===== src/rtl/pc_sequencer.sv =====
// rtl/pc_sequencer.sv - control-flow sequencer driving the PLC program counter load port
module pc_sequencer #(
  parameter int DEPTH     = 4,
  parameter int WDT_LIMIT = 1000,
  parameter int SCW       = 16
) (
  input  logic           clk,
  input  logic           rst,
  input  logic           run_en,
  input  logic           instr_valid,
  input  logic [2:0]     op,
  input  logic [7:0]     target,
  input  logic           flag_z,
  input  logic [7:0]     pc,
  output logic           jmp_en,
  output logic [7:0]     jump_addr,
  output logic [1:0]     state,
  output logic           scan_done,
  output logic [SCW-1:0] scan_cnt,
  output logic [4:0]     sp,
  output logic [1:0]     err_code
);

  localparam int WW = $clog2(WDT_LIMIT + 1);
  localparam logic [WW-1:0] WDT_LAST = WW'(WDT_LIMIT - 1);

  localparam logic [2:0] OP_NOP  = 3'b000;
  localparam logic [2:0] OP_JMP  = 3'b001;
  localparam logic [2:0] OP_JZ   = 3'b010;
  localparam logic [2:0] OP_CALL = 3'b011;
  localparam logic [2:0] OP_RET  = 3'b100;
  localparam logic [2:0] OP_END  = 3'b101;
  localparam logic [2:0] OP_HALT = 3'b110;

  typedef enum logic [1:0] {
    S_IDLE   = 2'b00,
    S_RUN    = 2'b01,
    S_HALTED = 2'b10,
    S_ERROR  = 2'b11
  } st_t;

  st_t           st;
  logic [WW-1:0] wdt;
  logic [7:0]    halt_addr;
  logic [7:0]    stk [16];

  logic       run_cmd;
  logic       stk_full;
  logic       stk_empty;
  logic       wdt_expire;
  logic [3:0] top_idx;
  logic [7:0] ret_addr;
  logic [7:0] top_entry;

  assign run_cmd    = (st == S_RUN) && instr_valid;
  assign stk_full   = (sp == 5'(DEPTH));
  assign stk_empty  = (sp == 5'd0);
  assign wdt_expire = (wdt == WDT_LAST);
  assign top_idx    = 4'(sp - 5'd1);
  assign ret_addr   = pc + 8'd1;
  assign top_entry  = stk[top_idx];
  assign state      = st;

  // Redirect decode: combinational so the counter sees it on its very next load.
  always_comb begin
    jmp_en    = 1'b1;
    jump_addr = 8'h00;
    case (st)
      S_IDLE: begin
        jmp_en    = 1'b1;
        jump_addr = 8'h00;
      end
      S_RUN: begin
        if (!instr_valid) begin
          jmp_en    = 1'b1;
          jump_addr = pc;
        end else begin
          case (op)
            OP_JMP: begin
              jmp_en    = 1'b1;
              jump_addr = target;
            end
            OP_JZ: begin
              jmp_en    = flag_z;
              jump_addr = target;
            end
            OP_CALL: begin
              jmp_en    = 1'b1;
              jump_addr = stk_full ? pc : target;
            end
            OP_RET: begin
              jmp_en    = 1'b1;
              jump_addr = stk_empty ? pc : top_entry;
            end
            OP_END: begin
              jmp_en    = 1'b1;
              jump_addr = 8'h00;
            end
            OP_HALT: begin
              jmp_en    = 1'b1;
              jump_addr = pc;
            end
            default: begin
              jmp_en    = 1'b0;
              jump_addr = pc;
            end
          endcase
        end
      end
      S_HALTED: begin
        jmp_en    = 1'b1;
        jump_addr = halt_addr;
      end
      default: begin
        jmp_en    = 1'b1;
        jump_addr = 8'h00;
      end
    endcase
  end

  // Return-address storage; entries beyond sp are stale and never read.
  always_ff @(posedge clk) begin
    if (run_cmd && (op == OP_CALL) && !stk_full) begin
      stk[sp[3:0]] <= ret_addr;
    end
  end

  // Run/halt/error FSM with stack pointer, scan bookkeeping and watchdog.
  // Instruction faults win over a watchdog expiry in the same cycle; END
  // always resets the watchdog so it can never expire on an END cycle.
  always_ff @(posedge clk or posedge rst) begin
    if (rst) begin
      st        <= S_IDLE;
      sp        <= 5'd0;
      scan_cnt  <= '0;
      scan_done <= 1'b0;
      err_code  <= 2'b00;
      wdt       <= '0;
      halt_addr <= 8'h00;
    end else begin
      scan_done <= 1'b0;
      case (st)
        S_IDLE: begin
          wdt <= '0;
          if (run_en) begin
            st <= S_RUN;
          end
        end
        S_RUN: begin
          if (instr_valid && (op == OP_END)) begin
            sp        <= 5'd0;
            wdt       <= '0;
            scan_cnt  <= scan_cnt + SCW'(1);
            scan_done <= 1'b1;
            if (!run_en) begin
              st <= S_IDLE;
            end
          end else if (instr_valid && (op == OP_CALL) && stk_full) begin
            st       <= S_ERROR;
            err_code <= 2'b01;
            wdt      <= '0;
          end else if (instr_valid && (op == OP_RET) && stk_empty) begin
            st       <= S_ERROR;
            err_code <= 2'b10;
            wdt      <= '0;
          end else if (wdt_expire) begin
            st       <= S_ERROR;
            err_code <= 2'b11;
            wdt      <= '0;
          end else begin
            wdt <= wdt + WW'(1);
            if (instr_valid) begin
              case (op)
                OP_CALL: sp <= sp + 5'd1;
                OP_RET:  sp <= sp - 5'd1;
                OP_HALT: begin
                  halt_addr <= pc;
                  st        <= S_HALTED;
                  wdt       <= '0;
                end
                default: ;
              endcase
            end
          end
        end
        S_HALTED: begin
          wdt <= '0;
          if (!run_en) begin
            st <= S_IDLE;
          end
        end
        default: begin
          wdt <= '0;
        end
      endcase
    end
  end

endmodule


===== config.mk =====
export PLATFORM = asap7
export DESIGN_NAME = pc_sequencer
export DESIGN_NICKNAME = d
export VERILOG_FILES = /design/src/rtl/pc_sequencer.sv
export SDC_FILE = /design/constraint.sdc
export NUM_CORES = 1
export LEC_CHECK = 0
export ABC_AREA = 1
export BUFFER_PORTS_ARGS = -buffer_cell BUFx2_ASAP7_75t_R
export CORE_UTILIZATION = 60
export CORNER = TC
export DETAILED_ROUTE_END_ITERATION = 12
export PLACE_DENSITY = 0.8
export SYNTH_ARGS = -nofsm -noshare
export SYNTH_HDL_FRONTEND = slang
export SYNTH_SLANG_ARGS = --single-unit

===== constraint.sdc =====
# times in ps, capacitances in fF
create_clock -name clk -period 770 [get_ports clk]
set_input_delay 115.5 -clock clk [delete_from_list [all_inputs] [get_ports clk]]
set_output_delay 115.5 -clock clk [all_outputs]
set_load 10 [all_outputs]

**Yosys cells after proc, flatten, opt, wreduce, memory -nomap -nowiden**

Memories as Yosys holds them, arrays and structs flattened.
Index checks and enable logic that the tools add are counted.

- Reduce and logical (&&, ||, !) cells: 22
- Add/subtract/negate cells: 5
- Bitwise logic cells: 4
- Multiplexer cells: 37
- Eq/ne operators: 16

Operator list:

| operator | number |
|---|---|
| 10-bit two-way mux | 7 |
| 8-bit case mux with 4 select lines | 1 |
| 5-bit two-way mux | 5 |
| 8-bit two-way mux | 3 |
| 2-bit two-way mux | 11 |
| 16-bit by 1-bit adder with 16-bit output (second input constant) | 1 |
| 8-bit case mux with 2 select lines | 1 |
| 10-bit by 1-bit adder with 10-bit output (second input constant) | 1 |
| 10-bit == test (second input constant) | 1 |
| 5-bit case mux with 2 select lines | 1 |
| 3-bit == test (second input constant) | 3 |
| 3-bit nonzero test | 3 |
| 8-bit by 1-bit adder with 8-bit output (second input constant) | 1 |
| 1-bit logical AND | 8 |
| 7-bit AND reduction | 1 |
| 3-bit by 2-bit == test with 1-bit output (second input constant) | 2 |
| 1-bit two-way mux | 6 |
| 2-bit != test (second input constant) | 3 |
| 6-bit by 2-bit != test with 1-bit output (second input constant) | 1 |
| 6-bit by 3-bit != test with 1-bit output (second input constant) | 1 |
| 2-bit case mux with 3 select lines | 1 |
| 6-bit AND reduction | 1 |
| 5-bit by 1-bit adder with 5-bit output (second input constant) | 1 |
| 5-bit by 3-bit == test with 1-bit output (second input constant) | 1 |
| 16 further kinds | 19 |

- Input bits: 24
- Bits in writable memories: 128
- Logic and storage cells: 92
- Register bits after elaboration: 44
- Output and inout bits: 35
- Memories: 1

Memories:

| memory | depth | width | read ports | clocked after Yosys merged registers in | write ports | line | source |
|---|---|---|---|---|---|---|---|
| stk | 16 | 8 | 1 | 0 | 1 | 45 | `logic [7:0] stk [16];` |

**Logic depth before layout (Yosys ltp)**

Gate-level depths: netlist (run 1).

- Word-level depth: 8
- Gate-level depth with buffers: 12
- Mapped depth without buffers: 10

**Worst setup path before layout (run 1)**

Ideal clock, no wire load.

- Kind: in2out
- Start point: in op[1]
- End point: out jump_addr[0]
- Data required time: 654.5 ps
- Buffers on the path: 2
- Setup slack: 274.8 ps
- Arrival: 379.7 ps
- Cell stages on the path: 10
- Cells stage by stage: INVx1 NOR2x1 OA21x2 BUFx2 INVx1 AOI21x1 BUFx2 INVx1 AO21x1 OAI21x1

- Longest elaborated chain between the ends: 5
- Elaborated cells on any way between the ends: 9
- Those cells by class: 5 x eq/ne; 3 x mux; 1 x reduce/logical

Ends and longest elaborated chain:

| what | line | source |
|---|---|---|
| start: declaration | 11 | `input logic [2:0] op,` |
| 3-bit by 2-bit == test with 1-bit output or 3-bit by 1-bit == test with 1-bit output (tied branches) | 78 | `case (op)` |
| 2-bit OR reduction (no source line) | - |  |
| 8-bit case mux with 4 select lines (*) | 78 |  |
| 8-bit two-way mux (*) | 74 | `if (!instr_valid) begin` |
| 8-bit case mux with 2 select lines (*) | 68 | `case (st)` |
| end: declaration | 16 | `output logic [7:0] jump_addr,` |

Every way passes the cells marked *; elsewhere a longest branch is shown, timed or not.

**Worst setup path in the final report (run 1)**

- Start point: reg sp[0]
- End point: out jump_addr[3]

- Longest elaborated chain between the ends: 6
- Elaborated cells on any way between the ends: 9
- Those cells by class: 1 x add/sub; 1 x eq/ne; 5 x mux; 1 x reduce/logical; 1 x memory

Ends and longest elaborated chain:

| what | line | source |
|---|---|---|
| start: declaration | 20 | `output logic [4:0] sp,` |
| start signal: assignment | 174 | `OP_CALL: sp <= sp + 5'd1;` |
| start signal: assignment | 175 | `OP_RET: sp <= sp - 5'd1;` |
| 5-bit by 1-bit subtractor with 5-bit output | - |  |
| memory 16 x 8 bit | - |  |
| 8-bit two-way mux | 93 | `jump_addr = stk_empty ? pc : top_entry;` |
| 8-bit case mux with 4 select lines (*) | 78 |  |
| 8-bit two-way mux (*) | 74 |  |
| 8-bit case mux with 2 select lines (*) | 68 |  |

Marks and branches as above.

==> results.md, run 1 <==
- Status: completed
- Least-Margin Pin Slew: roughly 210 ps
- Drc violations: 0
- Detailed placement HPWL: 1905 microns
- Maximum clock path buffer count: 2
- Internal power: roughly 0.00068 W
- Leakage: between 100 and 150 nW
- Number of buffers added on ports: 58
- Die Y: roughly 18 microns
- Cts repair resizes: 0
- Multi-input logic area: 82.65 sq um
- Worst setup path class: flip-flop to output port
- Mean routed wirelength per cell: ~2.2 microns
- Skew final: roughly 7.6 ps
- Clock Power Share: 17.2%
- Fraction of layout cells with a size suffix above 1: approximately 16%
- Vias in the first global route: 8,649
- Skew-Pair Late Insertion Delay: 89 ps
- Final WL: between 2000 and 3000 microns
- Fmax: ~1400 MHz
- Vias post-DR: about 9,500
- Core Util, Final: roughly two thirds
- Clock transition at the registers of the reported paths: ~20 ps
- Buf/Inv on CP: 2
- Site Rows: 57
- Cell Chain, Critical Path: INVx2, NAND2x2, NOR2x1, NOR2x1, AOI21x1, OAI21x1, NAND3x1, AOI21x1, OAI21x1, BUFx2
- Clock sinks: about 170
- GR Overflow Total: 0
- P_sw: ~0.00066 W
- Slew margin rel.: about a third
- Worst-path fanout max: 26
- Gpl congestion: between 0.5 and 0.6
- Synth Instances: 1,101
- Final setup violation count: 0
- Die Span X: approximately 18 microns
- Final hold vios: 0
- CP required: between 600 and 700 ps
- Initial Util: 60.97%
- FF+latch count, synth: about 170
- Clock buffer count from CTS: 17
- DP Area: roughly 150 sq um
- Crit path largest cell delay: 126 ps
- Seq/Total Area, Yosys: 37.01%
- Combinational power share: a little over half
- DR WL M3: between 1000 and 1500 microns
- Power Density: ~8500 mW/mm^2
- Postcts setup bufs: 0
- Pin count of the biggest net entering global routing: 58
- Routed Antenna Nets: 0
- Main synth FF type: DFFHQNx1
- Synthesis-to-layout area growth: 7.863%
- Worst Setup Start Kind: flip-flop
- First-pass DRT Iterations: 4
- Max cap viols: 0
- WL M2: between 1000 and 1500 microns
- RSZ-0062 raised after global routing: no
- 1st-iter DRT viols: about 180
- Worst path slowest cell: DFFASRHQNx1
- Slew Viols, Final: 0
- Sequential cell area: between 50 and 60 sq um
- Placed cell count: around 1,300
- # fillers: ~1,200
- Setup TNS: 0 ps
- Ant. Diodes: 0
- Switching part of the total: 49.18%
- Yosys Warn Count: 1
- Synthesized cell area: roughly 150 sq um
- Cell Count, Final, Fillers Out: between 1,000 and 1,500
- Core outline area: between 200 and 250 sq um
- Gr usage total: a little under an eighth
- Vias per cell: 7.352
- Fin crit share: between 90 and 100%
- Reg power frac: 29.2%
- Share of synthesized flip-flops with an asynchronous set or reset: 25.58%
- Total power: 0.001340 W
- Cell variety after synth: 33
- M4 wire length: 253 microns
- # IOs: a little under 60
- Hold buffer count at CTS: 0
- Fin nets: roughly 1,200
- First-pass GRT wire length: between 4000 and 5000 microns
- CTS root buf: BUFx4
- Worst Setup End Kind: output port
- Avg Inst Size Synth: about 0.13 sq um
- CP arrival: ~590 ps
- Post-route cell area: about 160 sq um
- Peak supply drop: 4.366 mV
- Clock tree from TritonCTS: done
- Flop2flop setup slack: between 200 and 250 ps
- Crit path max-delay family: simple AND/OR/NAND/NOR gates
- Min Tclk post-route: 707.7 ps
- Hold Crit Class: input pin to flip-flop
- H-tree depth: 4
- Die ar.: approximately 310 sq um
metrics by stage:
stage,hold WS (ps),setup slack [ps]
after global placement,56.15,123.8
final,50.91,62.31
after global routing,48.24,39.08
after floorplan,54.46,274.8
after detailed placement,56.36,115.6
after CTS,50.93,21.84
final timing paths:
path                           endpoint  depth (start not counted)          from
setup / recovery           jump_addr[3]                         10         sp[0]
hold / removal             halt_addr[7]                          3         pc[7]
min in group asynchronous        wdt[7]                          2           rst
setup reg to reg              stk[9][5]                          6         sp[0]
max in group asynchronous      state[0]                          2           rst
hold reg to reg            halt_addr[0]                          1  halt_addr[0]
power by group through the flow:
stage                     registers (W)  clock network, W  logic [W]
after CTS                      0.000392          0.000231   0.000717
after detailed placement       0.000400                 0   0.000714
after floorplan                0.000386                 0   0.000640
after global routing           0.000394          0.000240   0.000749
final                          0.000392          0.000231   0.000717
after global placement         0.000400                 0   0.000711
flip-flops by register name (all words and copies together), names as in the netlist:
register	flops
scan_done	1
stk	128
state	2
scan_cnt	16
err_code	2
halt_addr	8
sp	5
wdt	10
synth_stat cells, types with 5 or more instances:
library cell | instances | area (sq um)
NOR3x1 | 76 | 12.19
AND3x1 | 17 | 1.487
NOR2x1 | 265 | 23.18
AND2x2 | 7 | 0.6124
NAND2x1 | 52 | 4.549
NAND3x1 | 22 | 3.528
BUFx3 | 24 | 2.100
OA21x2 | 27 | 2.756
AO21x1 | 132 | 11.55
NAND2x2 | 7 | 1.021
INVx1 | 70 | 3.062
OR4x1 | 5 | 0.5103
DFFASRHQNx1 | 44 | 16.68
OR3x1 | 18 | 1.575
AOI21x1 | 59 | 6.882
XOR2x2 | 22 | 3.528
BUFx2 | 35 | 2.552
DFFHQNx1 | 128 | 37.32
OAI21x1 | 52 | 6.065
INVx2 | 7 | 0.4082
BUFx6f | 7 | 1.021
NOR2x2 | 11 | 1.604
worst min-delay path, cell delays in order:
cell,delay (ps)
BUFx2,18
NAND2x1,13
OAI21x1,8
routing by layer:
| metal | vias up | global-route usage [%] |
|---|---|---|
| M1 | 3666 | - |
| M2 | 5212 | 27.54 |
| M3 | 499 | 22.47 |
| M4 | 76 | 2.672 |
| M5 | 2 | 2.434 |
| M6 | 0 | 0 |
| M7 | - | 0 |
final cells by class:
cell class | count | share of cell area [%]
Multi-Input combinational cell | 783 | 52.51
Clock buffer | 17 | 2.140
Clock inverter | 15 | 2.455
Tie cell | 44 | 1.223
Sequential cell | 172 | 34.31
Inverter | 79 | 2.306
Tap cell | 114 | 2.112
Timing Repair Buffer | 62 | 2.946
kinds of logic after synthesis:
| logic type | synth area share [%] |
|---|---|
| buf+inv | 6.364 |
| compound gates | 18.96 |
| xor+xnor | 2.418 |
| other cells | 0.02997 |
| flops | 37.01 |
| simple gates | 35.22 |
layout by cell type, fill, tap and decap left out, drive strengths merged, types with 18 or more instances in the layout:
master	netlist	final
NAND3	23	23
INV	79	84
DFFHQN	128	128
NOR2	276	276
BUF	66	79
NAND2	59	59
AND3	19	19
OR3	18	18
OA21	27	27
NOR3	76	76
AOI21	59	59
AO21	132	132
XOR2	22	22
DFFASRHQN	44	44
TIEHI	1	44
OAI21	52	52
Power figures use the tool's default switching activity.
==> run 2: changes to the inputs <==
--- a/config.mk
+++ b/config.mk
@@ -7,6 +7,7 @@
 export LEC_CHECK = 0
 export ABC_AREA = 1
 export BUFFER_PORTS_ARGS = -buffer_cell BUFx2_ASAP7_75t_R
+export CORE_ASPECT_RATIO = 1.75
 export CORE_UTILIZATION = 60
 export CORNER = TC
 export DETAILED_ROUTE_END_ITERATION = 12
==> run 2 against run 1 <==
Effect of this change:
- largest power group unchanged
- total power fell by 1.6%
- first-iteration DRC count fell by 37%
- sequential share of layout area rose by 0.15 points
- hold slack got worse by 2.2 ps
- maximum frequency fell by 1.2%
- combinational power barely moved
- routed wire length fell by 2.5%
- register-to-register slack barely moved
==> results.md, run 2 (same netlist as run 1, synthesis figures left out) <==
- Gpl congestion: 0.5587 (-5.8%)
- Clock transition at the registers of the reported paths: 19 ps (-2 ps)
- Worst path slowest cell: NAND2x1
- Die ar.: 312.1 sq um (+0.80%)
- Commonest non-fill, non-tap cell in the layout: NOR2x1
- Max reg flops: 128 (unchanged)
- Drc violations: 0 (unchanged)
- Least-Margin Pin Slew: 235.2 ps (+25.13 ps)
- Setup TNS: 0 ps (unchanged)
- Worst flop-to-flop path startpoint: sp[1]
- Sequential cell area: 54.00 sq um (unchanged)
- Final WL: 2723 microns (-2.5%)
- # IOs: 59 (unchanged)
- Internal power: 0.0006792 W (-0.23%)
- Status: completed
- First-pass GRT wire length: 4310 microns (-2.9%)
- Power Density: 8418 mW/mm^2 (-1.1%)
- Placed cell count: 1,294 (+3.2%)
- Die Span X: 13.79 microns (-22%)
- 1st-iter DRT viols: 112 (-37%)
- Core outline area: 240.5 sq um (+0.46%)
- # fillers: 1,279 (+2.7%)
- Ant. Diodes: 0 (unchanged)
- R2R cell count: 6 (unchanged)
- CP required: 655 ps (about the same)
- Clock Power Share: 16.1% (-1.1 points)
- Max cap viols: 0 (unchanged)
- H-tree depth: 4 (unchanged)
- Multi-input logic area: 82.60 sq um (about the same)
- Core Util, Final: 65.17% (-0.59 points)
- Synthesis-to-layout area growth: 7.384%
- Reg power frac: 29.5% (+0.3 points)
- Combinational power share: 54.4% (+0.9 points)
- Skew final: 10.64 ps (+2.997 ps)
- GR Overflow Total: 0 (unchanged)
- Hold WS: 48.68 ps (-2.233 ps)
- Postcts setup bufs: 0 (unchanged)
- Mean routed wirelength per cell: 2.054 microns (-5.5%)
- Initial Util: 60.69% (-0.28 points)
- Slew Viols, Final: 0 (unchanged)
- Skew-Pair Late Insertion Delay: 92 ps (+3 ps)
- P_sw: 0.0006398 W (-2.9%)
- Vias per cell: 6.905 (-6.1%)
- Fmax: 1396 MHz (-1.2%)
- Hold buffer count at CTS: 0 (unchanged)
- Final hold vios: 0 (unchanged)
- CTS root buf: BUFx4
- Endpoint, Worst Hold: halt_addr[4]
- Slew margin rel.: 26.50% (-7.9 points)
- First-pass DRT Iterations: 4 (unchanged)
- Crit path largest cell delay: 154 ps (+28 ps)
- Highest-count cells in the layout ignoring fill and taps: NOR2x1 (265), AO21x1 (132), DFFHQNx1 (128)
- Vias in the first global route: 8,722 (+0.84%)
- Min Tclk post-route: 716.4 ps (+8.719 ps)
- Total power: 0.001319 W (-1.6%)
- Fin crit share: 93.04% (+1.1 points)
- Worst r2r dst: stk[9][3]
- Cell Count, Final, Fillers Out: 1,326 (+3.1%)
- RSZ-0062 raised after global routing: no
- Clock tree from TritonCTS: done
- Final setup violation count: 0 (unchanged)
- Peak supply drop: 2.674 mV (-39%)
- Fin nets: 1,185 (+0.17%)
- Switching part of the total: 48.50% (-0.68 points)
- Cts repair resizes: 0 (unchanged)
- Die Y: 22.63 microns (+29%)
- Hold Crit Class: input pin to flip-flop
- Clock sinks: 172 (unchanged)
- Pin count of the biggest net entering global routing: 58 (unchanged)
- Gr usage total: 10.91% (-0.36 points)
- Site Rows: 76 (+33%)
- Worst hold stages: 3 (unchanged)
- Worst-path fanout max: 57 (+120%)
- Leakage: 119.7 nW (-0.35%)
- Cell Chain, Critical Path: BUFx6f, NAND2x1, NOR2x1, NOR2x1, AOI21x1, OAI21x1, NAND3x1, AOI21x1, OAI21x1, BUFx2
- Routed Antenna Nets: 0 (unchanged)
- Detailed placement HPWL: 1984 microns (+4.2%)
- Clock buffer count from CTS: 17 (unchanged)
- Number of buffers added on ports: 58 (unchanged)
- Maximum clock path buffer count: 2 (unchanged)
- Worst Setup End Kind: output port
- Fraction of layout cells with a size suffix above 1: 15.76% (-0.027 points)
- Vias post-DR: 9,156 (-3.2%)
- Flop2flop setup slack: 212 ps (about the same)
- Min-delay src: pc[4]
- Worst Setup Start Kind: flip-flop
- Worst setup path class: flip-flop to output port
- CP arrival: 601 ps (+9 ps)
==> run 2: cell types whose count changed in the layout (fill, tap and decap cells not counted), sizes merged <==
cell,delta
CKINVDC,-8
BUF,+3
INV,+7
==> run 2: routing by layer <==
metal | up-vias | routed length, microns | track usage (%)
M1 | 3670 | - | -
M2 | 5102 | 970 | 21.66
M3 | 341 | 1559 | 25.99
M4 | 43 | 142 | 1.954
M5 | 0 | 50 | 2.730
M6 | 0 | 0 | 0
M7 | - | 0 | 0
==> run 2: layout make-up <==
type | instances | share of cell area, %
clock buffer | 18 | 2.196
clock inverter | 14 | 1.163
inverter | 79 | 2.307
multi-input combinational | 783 | 52.71
sequential | 172 | 34.46
tap | 152 | 2.828
tie | 44 | 1.228
timing repair buffer | 64 | 3.108
==> run 2: worst max path at each step <==
stage,end,start
floorplan,jump_addr[0],op[1]
global placement,jump_addr[3],op[2]
detailed placement,jump_addr[7],sp[1]
CTS,jump_addr[7],sp[1]
global route,jump_addr[7],sp[1]
finish,jump_addr[7],sp[1]
==> run 2: power by group through the flow <==
stage / clock (W) / combinational (W) / sequential (W)
global placement: 0 / 0.000711 / 0.000397
finish: 0.000213 / 0.000718 / 0.000389
detailed placement: 0 / 0.000715 / 0.000398
CTS: 0.000215 / 0.000716 / 0.000389
global route: 0.000223 / 0.000747 / 0.000391
floorplan: 0 / 0.000640 / 0.000386
==> run 2: critical path: cells and delay by family, from the launching register on <==
family,cells,cell delay (ps)
and+or+nand+nor,4,223
buffers and inverters,2,76
DFF,1,74
AOI/OAI and AO/OA,4,62
==> run 2: through the flow <==
step           worst slack, ps  cell area, sq um
6_report                 53.59             156.7
5_1_grt                  81.58             156.7
4_1_cts                  109.4             156.7
3_5_place_dp             205.2             151.4
3_3_place_gp             210.8             151.4
2_1_floorplan            274.8             147.8
==> run 3: changes to the inputs <==
--- a/config.mk
+++ b/config.mk
@@ -11,7 +11,7 @@
 export CORE_UTILIZATION = 60
 export CORNER = TC
 export DETAILED_ROUTE_END_ITERATION = 12
-export PLACE_DENSITY = 0.8
+export PLACE_DENSITY = 0.9
 export SYNTH_ARGS = -nofsm -noshare
 export SYNTH_HDL_FRONTEND = slang
 export SYNTH_SLANG_ARGS = --single-unit
==> run 3 against run 2 <==
Effect of this change:
- final area rose by 0.50%
- global-route usage rose by 0.48 points
- hold slack improved by 4.3 ps
- sequential share of layout area fell by 0.17 points
- first-iteration DRC count rose by 3.6%
- utilization rose by 0.33 points
- setup slack improved by 57 ps
- total power rose by 2.3%
- register-to-register slack improved by 70 ps
- non-clock buffer count rose by 1
==> results.md, run 3 (same netlist as run 1, synthesis figures left out) <==
- Status: completed
- Fraction of layout cells with a size suffix above 1: 15.83% (+0.072 points)
- Final WL: 2823 microns (+3.7%)
- Worst setup margin: 110.6 ps (+56.96 ps)
- Gpl congestion: 0.5538 (-0.88%)
- Synthesis-to-layout area growth: 7.923%
- P_sw: 0.0006478 W (+1.3%)
- Fin nets: 1,186 (+0.084%)
- Max reg flops: 128 (unchanged)
- WL M2: 882 microns (-9.1%)
- Pin count of the biggest net entering global routing: 58 (unchanged)
- Maximum clock path buffer count: 2 (unchanged)
- Hold buffer count at CTS: 0 (unchanged)
- GR Overflow Total: 0 (unchanged)
- Pre-CTS setup slack: 201.0 ps (-4.161 ps)
- CP arrival: 544 ps (-57 ps)
- CTS root buf: BUFx4
- Leakage: 120.7 nW (+0.82%)
- Vias post-DR: 9,330 (+1.9%)
- Die Y: 22.63 microns (unchanged)
- Post-route cell area: 157.5 sq um (+0.50%)
- Slew margin rel.: 38.24% (+12 points)
- Postcts setup bufs: 0 (unchanged)
- Die ar.: 312.1 sq um (unchanged)
- Clock buffer count from CTS: 17 (unchanged)
- 1st-iter DRT viols: 116 (+3.6%)
- Clock transition at the registers of the reported paths: 17 ps (about the same)
- Worst-path fanout max: 57 (unchanged)
- Worst setup path class: flip-flop to output port
- Power Density: 8569 mW/mm^2 (+1.8%)
- Vias per cell: 7.031 (+1.8%)
- First-pass GRT wire length: 4488 microns (+4.1%)
- Peak supply drop: 3.040 mV (+14%)
- M4 wire length: 217 microns (+53%)
- DP Area: 151.5 sq um (about the same)
- Skew-Pair Late Insertion Delay: 88 ps (-3 ps)
- Cts repair resizes: 0 (unchanged)
- Gr usage total: 11.39% (+0.48 points)
- Vias in the first global route: 8,962 (+2.8%)
- Fin crit share: 85.64% (-7.4 points)
- H-tree depth: 4 (unchanged)
- Max cap viols: 0 (unchanged)
- Hold Crit Class: input pin to flip-flop
- Worst Setup Start Kind: flip-flop
- Clock Power Share: 17.3% (+1.2 points)
- Routed Antenna Nets: 0 (unchanged)
- DR WL M3: 1660 microns (+6.5%)
- Fmax: 1516 MHz (+8.6%)
- Internal power: 0.0007016 W (+3.3%)
- Least-Margin Pin Slew: 197.6 ps (-37.56 ps)
- Core outline area: 240.5 sq um (unchanged)
- Final setup violation count: 0 (unchanged)
- Initial Util: 60.69% (unchanged)
- CP required: 655 ps (about the same)
- Highest-count cells in the layout ignoring fill and taps: NOR2x1 (265), AO21x1 (132), DFFHQNx1 (128)
- Clock tree from TritonCTS: done
- First-pass DRT Iterations: 4 (unchanged)
- # IOs: 59 (unchanged)
- Skew final: 6.164 ps (-4.480 ps)
- Ant. Diodes: 0 (unchanged)
- Site Rows: 76 (unchanged)
- Mean routed wirelength per cell: 2.127 microns (+3.6%)
- Slew Viols, Final: 0 (unchanged)
- Clock sinks: 172 (unchanged)
- Number of buffers added on ports: 58 (unchanged)
- Die Span X: 13.79 microns (unchanged)
- Detailed placement HPWL: 2046 microns (+3.1%)
- Min Tclk post-route: 659.4 ps (-56.96 ps)
- Combinational power share: 53.9% (-0.5 points)
- Reg power frac: 28.8% (-0.7 points)
- Setup TNS: 0 ps (unchanged)
- Worst Setup End Kind: output port
- Final hold vios: 0 (unchanged)
- RSZ-0062 raised after global routing: no
- Switching part of the total: 48.01% (-0.50 points)
- Commonest non-fill, non-tap cell in the layout: NOR2x1
- Drc violations: 0 (unchanged)
## run 3: cell count changes in the layout (fill, tap and decap cells not counted)
| cell | previous run | this run |
|---|---|---|
| BUFx10 | 16 | 18 |
| BUFx3 | 4 | 6 |
| CKINVDCx5p33 | 1 | 3 |
| INVx4 | 2 | 0 |
| INVx6 | 3 | 1 |
| BUFx2 | 59 | 58 |
| BUFx24 | 0 | 1 |
| BUFx6f | 2 | 1 |
| CKINVDCx6p67 | 1 | 0 |
| INVx5 | 4 | 5 |
## run 3: power by group through the flow
stage / Combinational (W) / Clock, W / Sequential, W
5_1_grt: 0.000755 / 0.000243 / 0.000391
4_1_cts: 0.000723 / 0.000235 / 0.000389
2_1_floorplan: 0.000640 / 0 / 0.000386
6_report: 0.000727 / 0.000234 / 0.000389
3_5_place_dp: 0.000720 / 0 / 0.000397
3_3_place_gp: 0.000713 / 0 / 0.000396
## run 3: cell type report
| type | count | area (sq um) |
|---|---|---|
| timing repair buffer | 65 | 4.899 |
| tie | 44 | 1.925 |
| sequential | 172 | 54.00 |
| multi-input combinational | 783 | 82.60 |
| clock inverter | 12 | 1.808 |
| tap | 152 | 4.432 |
| clock buffer | 20 | 4.214 |
| fill | 1142 | 82.96 |
| inverter | 79 | 3.616 |
## run 3: worst paths after layout
path | from | to | slack, ps | cells after the start
min in group asynchronous | rst | halt_addr[5] | 71 | 3
hold / removal | pc[5] | halt_addr[5] | 53 | 3
setup / recovery | sp[1] | jump_addr[2] | 111 | 10
hold reg to reg | halt_addr[2] | halt_addr[2] | 56 | 1
max in group asynchronous | rst | scan_cnt[13] | 652 | 3
setup reg to reg | sp[1] | stk[5][0] | 282 | 6
## run 3: layer usage
layer  share of wire, %  GRT usage (%)
M2                   31          21.22
M3                   59          27.89
M4                  7.7          2.521
M5                  2.2          2.874
M6                    0              0
M7                    0              0
## run 3: stage by stage
step                hold WS, ps  power (W)  utilization [%]  cells
CTS                       48.04   0.001347            65.50   1327
finish                    52.94   0.001350            65.50   1327
detailed placement        56.92   0.001117            62.99   1295
global placement          56.19   0.001109            62.99   1295
global route              44.82   0.001389            65.50   1327
floorplan                 54.46   0.001026                -   1144
## run 3: critical path, stage by stage, from the launching register on
cell and delay [ps]:
DFFASRHQNx1 73, BUFx6f 49, NAND2x1 128, NOR2x1 33, NOR2x1 18, AOI21x1 13, OAI21x1 24, NAND3x1 15
AOI21x1 18, OAI21x1 11, BUFx2 36
